### src/rtl/redmule_tile_evt_ctrl.sv
// Tile event/wake-up consumer: latches event pulses, drives irq vector and wake-from-event pulse.
// Optional per-line event counters are enabled by defining REDMULE_EVT_CNT_EN.
module redmule_tile_evt_ctrl #(
  parameter int unsigned N_CORE       = 1,
  parameter int unsigned N_IRQ        = 32,
  parameter int unsigned EVT_IRQ_BASE = 16,
  parameter int unsigned WAKE_TIMEOUT = 64
) (
  input  logic                       clk_i,
  input  logic                       rst_i,
  input  logic [2*N_CORE-1:0]        evt_i,
  input  logic                       core_sleep_i,
  input  logic                       busy_i,
  input  logic [2*N_CORE-1:0]        mask_i,
  input  logic [2*N_CORE-1:0]        clr_i,
  output logic [N_IRQ-1:0]           irq_o,
  output logic                       wu_wfe_o,
  output logic [2*N_CORE-1:0]        pending_o,
`ifdef REDMULE_EVT_CNT_EN
  output logic [2*N_CORE-1:0][15:0]  evt_cnt_o,
`endif
  output logic                       busy_fall_o
);

  localparam int unsigned NumLines = 2 * N_CORE;
  localparam int unsigned TmoW     = (WAKE_TIMEOUT > 1) ? $clog2(WAKE_TIMEOUT) : 1;
  localparam logic [TmoW-1:0] TmoLast = TmoW'(WAKE_TIMEOUT - 1);

  if (EVT_IRQ_BASE + NumLines > N_IRQ) begin : g_bad_irq_map
    $error("event lines do not fit in irq vector");
  end
  if (WAKE_TIMEOUT < 2) begin : g_bad_timeout
    $error("WAKE_TIMEOUT must be at least 2");
  end

  typedef enum logic [1:0] {StIdle, StArmed, StWake, StWaitAck} state_e;

  state_e                state_q, state_d;
  logic [TmoW-1:0]       tmo_q, tmo_d;
  logic [NumLines-1:0]   pending_q, pending_d;
  logic                  wu_q, wu_d;
  logic                  busy_q;
  logic                  wake_req;

  // Set wins over clear on the same line.
  assign pending_d = (pending_q & ~clr_i) | evt_i;
  assign wake_req  = |(pending_q & mask_i);

  always_comb begin
    state_d = state_q;
    tmo_d   = tmo_q;
    case (state_q)
      StIdle: begin
        if (core_sleep_i) state_d = StArmed;
      end
      StArmed: begin
        if (!core_sleep_i) state_d = StIdle;
        else if (wake_req) state_d = StWake;
      end
      StWake: begin
        tmo_d   = '0;
        state_d = StWaitAck;
      end
      StWaitAck: begin
        if (!core_sleep_i) begin
          state_d = StIdle;
        end else if (tmo_q == TmoLast) begin
          state_d = wake_req ? StWake : StArmed;
        end else begin
          tmo_d = tmo_q + 1'b1;
        end
      end
      default: state_d = StIdle;
    endcase
  end

  assign wu_d = (state_d == StWake);

  always_ff @(posedge clk_i or posedge rst_i) begin
    if (rst_i) begin
      state_q   <= StIdle;
      tmo_q     <= '0;
      pending_q <= '0;
      wu_q      <= 1'b0;
      busy_q    <= 1'b0;
    end else begin
      state_q   <= state_d;
      tmo_q     <= tmo_d;
      pending_q <= pending_d;
      wu_q      <= wu_d;
      busy_q    <= busy_i;
    end
  end

  always_comb begin
    irq_o = '0;
    irq_o[EVT_IRQ_BASE +: NumLines] = pending_q & mask_i;
  end

  assign wu_wfe_o    = wu_q;
  assign pending_o   = pending_q;
  assign busy_fall_o = busy_q & ~busy_i;

`ifdef REDMULE_EVT_CNT_EN
  logic [NumLines-1:0][15:0] evt_cnt_q, evt_cnt_d;

  // Counters saturate; a clear coinciding with an event restarts at 1.
  always_comb begin
    evt_cnt_d = evt_cnt_q;
    for (int j = 0; j < NumLines; j++) begin
      if (clr_i[j]) begin
        evt_cnt_d[j] = evt_i[j] ? 16'd1 : 16'd0;
      end else if (evt_i[j] && (evt_cnt_q[j] != 16'hFFFF)) begin
        evt_cnt_d[j] = evt_cnt_q[j] + 16'd1;
      end
    end
  end

  always_ff @(posedge clk_i or posedge rst_i) begin
    if (rst_i) evt_cnt_q <= '0;
    else       evt_cnt_q <= evt_cnt_d;
  end

  assign evt_cnt_o = evt_cnt_q;
`endif

endmodule

### config.mk
export PLATFORM = asap7
export DESIGN_NAME = redmule_tile_evt_ctrl
export DESIGN_NICKNAME = d
export VERILOG_FILES = /design/src/rtl/redmule_tile_evt_ctrl.sv
export SDC_FILE = /design/constraint.sdc
export NUM_CORES = 1
export LEC_CHECK = 0
export ABC_AREA = 1
export BUFFER_PORTS_ARGS = -buffer_cell BUFx3_ASAP7_75t_R
export CORE_UTILIZATION = 52
export CORNER = TC
export CTS_BUF_LIST = BUFx4_ASAP7_75t_R BUFx8_ASAP7_75t_R BUFx16f_ASAP7_75t_R
export CTS_CLUSTER_SIZE = 12
export DETAILED_ROUTE_END_ITERATION = 12
export GPL_TIMING_DRIVEN = 0
export PLACE_DENSITY = 0.83
export SYNTH_ARGS = -nofsm -noshare
export SYNTH_HDL_FRONTEND = slang
export SYNTH_SLANG_ARGS = --single-unit
### constraint.sdc
# times in ps, capacitances in fF
create_clock -name clk_i -period 375 [get_ports clk_i]
set_input_delay 18.75 -clock clk_i [delete_from_list [all_inputs] [get_ports clk_i]]
set_output_delay 18.75 -clock clk_i [all_outputs]
set_load 1 [all_outputs]
==> flow_summary.json, run 1 <==
{
  "setup_viol": 0,
  "drtAntennaViolNets": 0,
  "critical_path.endpoint_type": "register",
  "drc_errors": 0,
  "synth_largest_area_cell": "DFFASRHQNx1",
  "yosys.area.top_type_share_pct": 34.67,
  "antennaDiodeCount": 0,
  "start_util_pct": 54.35,
  "m3RoutedLength_um": 118,
  "status": "finished clean",
  "clkTransAtPathRegs_ps": 17,
  "worstMarginPinSlew_ps": 102.2,
  "dr_wl_m4_um": 27,
  "nFillCells": 129,
  "p_leak_nw": 14.13,
  "maxCapViolCount": 0,
  "power_mw": 0.1671,
  "place_area_um2": 17.23,
  "post_drt_wl_per_cell_um": 1.106,
  "crit_required_ps": 408,
  "regArea_um2": 4.549,
  "final_cell_mix": "38 x BUFx2, 30 x TIELOx1, 15 x INVx1, 15 x BUFx3",
  "vdd.ir_drop.worst_mv": 3.691,
  "die_h_um": 7.023,
  "route.vias.total": 999,
  "multiInputGateArea_um2": 5.380,
  "rsz0062_at_grt": "no",
  "cp_max_fo": 10,
  "cts_buffers": 3,
  "fmax_mhz": 4438,
  "core_um2": 24.14,
  "min_period_ps": 225.3,
  "routed_wirelength_um": 239,
  "final_util_pct": 75.79,
  "ys_seq_area_share_pct": 34.67,
  "rows": 18,
  "ys_warn_count": 1,
  "worst_ep_arrival_time_ps": 259,
  "syn_area_um2": 13.12,
  "design_area_um2": 18.30,
  "syn_avg_cell_area_um2": 0.1161,
  "dieArea_um2": 49.32,
  "hold_viol": 0,
  "overflow": 0,
  "clock-skew-final_ps": 1.879,
  "setup_tns_ps": 0,
  "drive_gt1_share_pct": 40.00,
  "grt_pass1_wl_um": 392,
  "ios": 46,
  "cts.path.max_buffers": 2,
  "relSlewSlack_pct": 68.07,
  "crit_type": "register to register",
  "p_per_area_nw_per_um2": 9135,
  "hold_path.class": "input pin to register",
  "wl_m2_um": 72,
  "gp_congestion": 0.5072,
  "dp_hpwl_um": 196.7,
  "grtUsageTotal_pct": 6.200,
  "first_iter_violations": 12,
  "clock_sinks": 12,
  "grt_max_degree": 13,
  "synth_area_leaders": "DFFASRHQNx1 35%, BUFx2 17%, OAI21x1 6.2%",
  "area_growth_syn_to_layout_pct": 39.44,
  "root_buffer": "BUFx4",
  "synth_cells": 113,
  "layout_commonest_cell": "BUFx2",
  "synth_cell_type_count": 21,
  "post-route-period-util_pct": 60.09,
  "start_kind": "register",
  "synth_seq_cells": 12,
  "htreeDepth": 1,
  "viasPerCell": 4.625,
  "place_inst": 204,
  "tritoncts": "built",
  "port_buffers": 15,
  "first_global_vias": 951,
  "fin_nets": 191,
  "clkLatencyLatePin_ps": 48,
  "fp.dieW_um": 7.023,
  "firstDrtPassIters": 2,
  "maxSlewViolCount": 0,
  "stdcell_count": 216
}
cell families after synthesis:
group | Yosys count | synth area share [%]
xor+xnor | 1 | 1.222
other cells | 2 | 0.6667
compound gates | 19 | 15.22
simple gates | 31 | 24.56
buf+inv | 48 | 23.67
flops | 12 | 34.67
final cells by class:
class	instances	area share, %
multi-input cells	51	29.40
flip-flops and latches	12	24.86
plain buffers	31	12.75
repair buffers	23	10.36
tie cells	42	10.04
well taps	36	5.737
inverters	17	4.223
clock buffers	4	2.629
per-stage QoR:
step                hold slack, ps  setup WS (ps)
finish                       4.846          149.7
global route                 3.464          143.1
CTS                          4.478          150.6
detailed placement           24.16          150.8
global placement             24.04          154.6
floorplan                    8.374          164.9
worst max-delay path, cell delays in order (launching register included):
cell	delay [ps]
DFFASRHQNx1	76
NOR2x1	41
NAND3x1	18
AOI21x1	19
BUFx6f	26
OA21x2	25
flip-flops by register name, indices dropped and copies added (netlist names):
name,cells
busy_q,1
wu_wfe_o,1
tmo_q,6
state_q,2
pending_o,2
synthesized netlist by cell type:
cell	n
BUFx2	30
AOI21x1	3
XNOR2x2	1
OAI21x1	7
NAND2x1	9
AND3x1	2
AND2x2	3
NAND2x2	1
TIEHIx1	1
OR3x1	2
NOR2x1	7
OA21x2	3
DFFASRHQNx1	12
AO21x1	6
INVx2	2
AND2x4	2
NOR2x2	2
TIELOx1	1
BUFx6f	1
INVx1	15
NAND3x1	3
timing repair:
action                                 4_1_cts  5_1_grt
setup buffers                                0        0
hold buffers                                 8        0
resized for setup                            0        0
endpoints found under the hold margin       16        0
report_power, final:
group | internal, mW | total (mW) | switching (mW)
clock network | 0.0232 | 0.0361 | 0.0129
registers | 0.0414 | 0.0511 | 0.00969
logic | 0.0360 | 0.0799 | 0.0439
total | 0.101 | 0.167 | 0.0665
final timing paths:
path / slack, ps / cells after the start / to / startpoint
min reg2reg: 73 / 3 / tmo_q[5] / tmo_q[5]
max: 150 / 5 / tmo_q[0] / tmo_q[3]
min: 5 / 3 / busy_q / busy_i
min in group asynchronous: 8 / 3 / pending_o[1] / rst_i
max reg2reg: 150 / 5 / tmo_q[0] / tmo_q[3]
max in group asynchronous: 345 / 3 / tmo_q[5] / rst_i
per-layer routing:
metal / part of all wire [%] / global-route usage [%] / vias to the layer above
M1: - / - / 406
M2: 30 / 9.962 / 493
M3: 49 / 12.85 / 67
M4: 11 / 4.128 / 33
M5: 8.4 / 3.704 / 0
M6: 0 / 0 / 0
M7: 0 / 0 / -
(Power assumes the default switching activity.)
==> inputs of run 2 (changes only) <==
--- a/config.mk
+++ b/config.mk
@@ -5,15 +5,15 @@
 export SDC_FILE = /design/constraint.sdc
 export NUM_CORES = 1
 export LEC_CHECK = 0
-export ABC_AREA = 1
+export ABC_AREA = 0
 export BUFFER_PORTS_ARGS = -buffer_cell BUFx3_ASAP7_75t_R
-export CORE_UTILIZATION = 52
+export CORE_UTILIZATION = 46
 export CORNER = TC
 export CTS_BUF_LIST = BUFx4_ASAP7_75t_R BUFx8_ASAP7_75t_R BUFx16f_ASAP7_75t_R
 export CTS_CLUSTER_SIZE = 12
 export DETAILED_ROUTE_END_ITERATION = 12
 export GPL_TIMING_DRIVEN = 0
-export PLACE_DENSITY = 0.83
+export PLACE_DENSITY = 0.77
 export SYNTH_ARGS = -nofsm -noshare
 export SYNTH_HDL_FRONTEND = slang
 export SYNTH_SLANG_ARGS = --single-unit
==> constraint.sdc (replaced) <==
# times in ps, capacitances in fF
create_clock -name clk_i -period 227 [get_ports clk_i]
set_input_delay 11.35 -clock clk_i [delete_from_list [all_inputs] [get_ports clk_i]]
set_output_delay 11.35 -clock clk_i [all_outputs]
set_load 1 [all_outputs]
==> run 2 against run 1 <==
The flow now finishes with violations (negative hold slack). Synthesized area down 11%. Critical endpoint is now tmo_q[4]. Largest power group unchanged. Wire length down 4.2%. Core utilization down 3.7 points.
==> flow_summary.json, run 2 <==
{
  "status": "complete, but fails checks",
  "violations": "negative hold slack",
  "endpoint": "tmo_q[4]",
  "nFillCells": 135,
  "syn_avg_cell_area_um2": 0.1166,
  "min_period_ps": 226.1,
  "drtAntennaViolNets": 0,
  "crit_slowest_cell": "DFFASRHQNx1",
  "hold_slack_ps": -0.2719,
  "worstRegToRegCells": 4,
  "synth_seq_cells": 12,
  "tritoncts": "built",
  "clock-skew-final_ps": 1.948,
  "synth_cells": 100,
  "synthTopCellsByCount": "31 x BUFx2, 15 x INVx1, 12 x DFFASRHQNx1",
  "hold_path.class": "input pin to async pin",
  "dp_worst_setup_slack_ps": -7.864,
  "root_buffer": "BUFx4",
  "p_per_area_nw_per_um2": 13330,
  "syn_area_um2": 11.66,
  "drc_errors": 0,
  "antennaDiodeCount": 0,
  "grtUsagem4_pct": 3.005,
  "worstMarginPinSlew_ps": 100.0,
  "maxCapViolCount": 0,
  "post-route-period-util_pct": 99.60,
  "core_um2": 24.14,
  "route.vias.total": 977,
  "ys_seq_area_share_pct": 39.00,
  "yosys.area.top_type_share_pct": 39.00,
  "r2r-start": "tmo_q[0]",
  "cp_max_fo": 6,
  "top_usage_layer": "M3",
  "grt_pass1_wl_um": 381,
  "cts_buffers": 3,
  "start_util_pct": 48.31,
  "setup_ws_ps": 0.9080,
  "largest_reg_flops": 6,
  "layout_commonest_cell": "BUFx2",
  "power_mw": 0.2318,
  "yosysMostFrequentCell": "BUFx2",
  "vdd.ir_drop.worst_mv": 5.935,
  "dp_hpwl_um": 178.2,
  "routed_wirelength_um": 229,
  "maxSlewViolCount": 0,
  "slowest_delay_ps": 76,
  "viasPerCell": 4.630,
  "rsz0062_at_grt": "yes",
  "gp_congestion": 0.5063,
  "synth_largest_area_cell": "DFFASRHQNx1",
  "first_global_vias": 994,
  "grt_util_m3_pct": 11.95,
  "ys_async_sr_fraction_pct": 100.0,
  "clock_sinks": 12,
  "startpoint": "tmo_q[0]",
  "synth_cell_type_count": 24,
  "area_growth_syn_to_layout_pct": 49.12,
  "r2r_slack_ps": 0.9,
  "fmax_mhz": 4423,
  "max_flop_register": "tmo_q",
  "crit_type": "register to register",
  "final_util_pct": 72.04,
  "final_cell_mix": "43 x BUFx2, 30 x TIELOx1, 20 x BUFx3",
  "p_leak_nw": 13.69,
  "start_kind": "register",
  "critical_path.endpoint_type": "register",
  "setup_viol": 0,
  "cts.path.max_buffers": 2,
  "grt_max_degree": 13,
  "r2r_end": "tmo_q[4]",
  "worst_ep_arrival_time_ps": 269,
  "port_buffers": 15,
  "synth_area_leaders": "DFFASRHQNx1 39%, BUFx2 19%, INVx1 5.6%",
  "htreeDepth": 1,
  "ctsResizeCount": 0,
  "grtUsageTotal_pct": 5.910,
  "firstDrtPassIters": 3,
  "fin_nets": 187,
  "path_cells": "OR3x1 > OA211x2 > AO21x1 > OA211x2",
  "ys_warn_count": 1,
  "hold_viol": 2,
  "post_drt_wl_per_cell_um": 1.085,
  "overflow": 0,
  "fp.dieW_um": 7.035,
  "clkTransAtPathRegs_ps": 16,
  "dieArea_um2": 49.49,
  "rows": 18,
  "first_iter_violations": 16,
  "die_h_um": 7.035,
  "ios": 46,
  "setup_tns_ps": 0,
  "clkLatencyLatePin_ps": 48,
  "use_m2_pct": 10.59,
  "drive_gt1_share_pct": 45.71,
  "crit_required_ps": 270,
  "critical_path.most_common_cell": "OA211x2",
  "ys.flop_type": "DFFASRHQNx1",
  "relSlewSlack_pct": 68.74
}
## run 2: cell types whose count changed after synthesis, sizes merged, moves of 2 or more
cell,change
OA211,+4
NAND3,-2
NOR2,-5
AOI21,-2
INV,-2
OAI21,-6
OR5,+2
OR3,+2
AND2,-3
NAND2,-8
OR4,+4
## run 2: how the worst min path moves through the flow
stage / end / from / slack (ps)
2_1_floorplan: busy_q / busy_i / 1
3_3_place_gp: busy_q / busy_i / 16
3_5_place_dp: busy_q / busy_i / 17
4_1_cts: state_q[1] / rst_i / 0.8
5_1_grt: state_q[0] / rst_i / 2
6_report: state_q[0] / rst_i / -0.3
## run 2: worst max-delay path, delay by kind of cell (launching register included)
| kind | cells | cell delay (ps) |
|---|---|---|
| AO/OA/AOI/OAI | 3 | 101 |
| flip-flops | 1 | 76 |
| AND/OR/NAND/NOR | 1 | 44 |
## run 2: cells by family (layout without fill, tap and decap cells)
kind of cell	after synthesis	count (layout)	share of synthesized area [%]
DFF	12	12	39.00
AOI/OAI and AO/OA	17	17	15.63
other	2	42	0.7500
and+or+nand+nor	22	22	18.38
buffers and inverters	47	82	26.25
## run 2: report_power, final
group | total [mW] | switching [mW] | internal, mW
combinational | 0.106 | 0.0502 | 0.0558
clock | 0.0424 | 0.0186 | 0.0238
sequential | 0.0834 | 0.0150 | 0.0684
## run 2: metrics by stage
stage / area [um^2] / cells
2_1_floorplan: 13.41 / 140
3_3_place_gp: 15.78 / 191
3_5_place_dp: 15.78 / 191
4_1_cts: 17.22 / 209
5_1_grt: 17.39 / 211
6_report: 17.39 / 211
## run 2: routing by layer
layer / up-vias / wire [um]
M1: 403 / -
M2: 465 / 74
M3: 77 / 111
M4: 32 / 26
M5: 0 / 18
M6: 0 / 0
M7: - / 0
## run 2: layout make-up
class / instances / area, um^2 / share of cell area, %
Sequential cell: 12 / 4.549 / 26.15
Multi-Input combinational cell: 39 / 3.966 / 22.80
Timing Repair Buffer: 32 / 2.624 / 15.09
Buffer: 32 / 2.406 / 13.83
Tie cell: 42 / 1.837 / 10.56
Tap cell: 36 / 1.050 / 6.035
Inverter: 15 / 0.6561 / 3.772
Clock buffer: 3 / 0.3062 / 1.760
## run 2: repair_timing
action,CTS,global route
setup endpoints to repair,2,2
pin swaps,2,4
setup buffers,3,2
hold buffers,12,0
hold endpoints to repair,17,0
cloned,0,0
==> inputs of run 3 (changes only) <==
--- a/config.mk
+++ b/config.mk
@@ -14,6 +14,7 @@
 export DETAILED_ROUTE_END_ITERATION = 12
 export GPL_TIMING_DRIVEN = 0
 export PLACE_DENSITY = 0.77
+export RECOVER_POWER = 25
 export SYNTH_ARGS = -nofsm -noshare
 export SYNTH_HDL_FRONTEND = slang
 export SYNTH_SLANG_ARGS = --single-unit
==> run 3 against run 2 <==
Non-clock buffer count stayed put. Cell area hardly changed. Core utilization is 0.060 points lower. Hold slack better by 1.3 ps. Clock skew stayed put. Count of clock-buffer cells in the layout stayed put. Highest routed layer unchanged. Cell count stayed put. Die area stayed put. Clock power hardly changed. The flow now finishes without violations. Global-route usage stayed put. Combinational power hardly changed.
==> flow_summary.json, run 3 (synthesized netlist as in run 2, its figures left out) <==
{
  "clock_sinks": 12,
  "routed_wirelength_um": 229,
  "dp_hpwl_um": 178.2,
  "clkLatencyLatePin_ps": 48,
  "ctsResizeCount": 0,
  "first_global_vias": 994,
  "r2r_slack_ps": 0.9,
  "worstRegToRegCells": 4,
  "grtUsagem4_pct": 3.005,
  "rows": 18,
  "fmax_mhz": 4423,
  "crit_required_ps": 270,
  "core_um2": 24.14,
  "p_leak_nw": 13.66,
  "clkTransAtPathRegs_ps": 16,
  "min_period_ps": 226.1,
  "cp_max_fo": 6,
  "status": "finished clean",
  "hold_path.class": "input pin to async pin",
  "crit_type": "register to register",
  "die_h_um": 7.035,
  "r2r-start": "tmo_q[0]",
  "worst_ep_arrival_time_ps": 269,
  "setup_viol": 0,
  "htreeDepth": 1,
  "tritoncts": "built",
  "gp_congestion": 0.5063,
  "use_m2_pct": 10.59,
  "grt_pass1_wl_um": 381,
  "post-route-period-util_pct": 99.60,
  "maxSlewViolCount": 0,
  "layout_commonest_cell": "BUFx2",
  "cts.path.max_buffers": 2,
  "rsz0062_at_grt": "yes",
  "root_buffer": "BUFx4",
  "worstMarginPinSlew_ps": 100.0,
  "max_flop_register": "tmo_q",
  "critical_path.endpoint_type": "register",
  "drive_gt1_share_pct": 45.71,
  "clock-skew-final_ps": 1.948,
  "start_kind": "register",
  "drtAntennaViolNets": 0,
  "final_cell_mix": "44 x BUFx2, 30 x TIELOx1, 19 x BUFx3",
  "grtUsageTotal_pct": 5.910,
  "antennaDiodeCount": 0,
  "hold_viol": 0,
  "port_buffers": 15,
  "post_drt_wl_per_cell_um": 1.085,
  "firstDrtPassIters": 3,
  "grt_util_m3_pct": 11.95,
  "maxCapViolCount": 0,
  "start_util_pct": 48.31,
  "setup_tns_ps": 0,
  "design_area_um2": 17.38,
  "route.vias.total": 977,
  "largest_reg_flops": 6,
  "fin_nets": 187,
  "p_per_area_nw_per_um2": 13330,
  "overflow": 0,
  "ios": 46,
  "relSlewSlack_pct": 68.74,
  "vdd.ir_drop.worst_mv": 5.919,
  "area_growth_syn_to_layout_pct": 49.00,
  "dieArea_um2": 49.49,
  "r2r_end": "tmo_q[4]",
  "drc_errors": 0,
  "viasPerCell": 4.630,
  "cts_buffers": 3,
  "place_area_um2": 15.78,
  "fp.dieW_um": 7.035,
  "grt_max_degree": 13,
  "top_usage_layer": "M3",
  "first_iter_violations": 16
}
run 3: changes by cell type in the layout (fill, tap and decap cells not counted):
cell,delta
BUFx3,-1
BUFx2,+1
run 3: worst max-delay path by stage:
stage,start,endpoint,slack [ps],cells past startpoint
after floorplan,tmo_q[1],tmo_q[4],3,4
after global placement,tmo_q[0],tmo_q[4],-6,4
after detailed placement,tmo_q[0],tmo_q[4],-8,4
after CTS,state_q[0],tmo_q[4],0.2,5
after global routing,tmo_q[0],tmo_q[4],-5,4
final,tmo_q[0],tmo_q[4],0.9,4
run 3: layout make-up:
type,count,area (um^2)
tie cells,42,1.837
clock buffers,3,0.3062
flip-flops and latches,12,4.549
fillers,136,6.765
inverters,15,0.6561
multi-input cells,39,3.966
well taps,36,1.050
repair buffers,32,2.610
plain buffers,32,2.406
run 3: metal layers:
metal	wire length (um)	part of all wire (%)
M2	74	32
M3	111	48
M4	26	11
M5	18	7.9
M6	0	0
M7	0	0
run 3: what timing repair did:
item,CTS,global route
setup buffers,3,2
pin swaps,2,4
hold buffers,12,0
endpoints found under the setup margin,2,2
hold endpoints to repair,17,0
run 3: power breakdown:
part           switching, mW  leakage [nW]  internal [mW]
combinational         0.0502          11.3         0.0557
sequential            0.0150          1.96         0.0684
clock                 0.0186         0.358         0.0238
run 3: critical path, cell delays in order (launching register included):
cell         delay (ps)
DFFASRHQNx1          76
OR3x1                44
OA211x2              42
AO21x1               25
OA211x2              35
run 3: metrics by stage:
stage / total power, mW / hold slack (ps) / setup WS [ps] / util (%) / std cells
after floorplan: 0.1595 / 0.9739 / 3.493 / - / 140
after global placement: 0.1731 / 16.47 / -6.221 / 65.34 / 191
after detailed placement: 0.1744 / 16.70 / -7.864 / 65.34 / 191
after CTS: 0.2257 / 0.7929 / 0.1507 / 71.32 / 209
after global routing: 0.2410 / 3.460 / -4.631 / 71.98 / 211
final: 0.2317 / 0.9839 / 0.9080 / 71.98 / 211
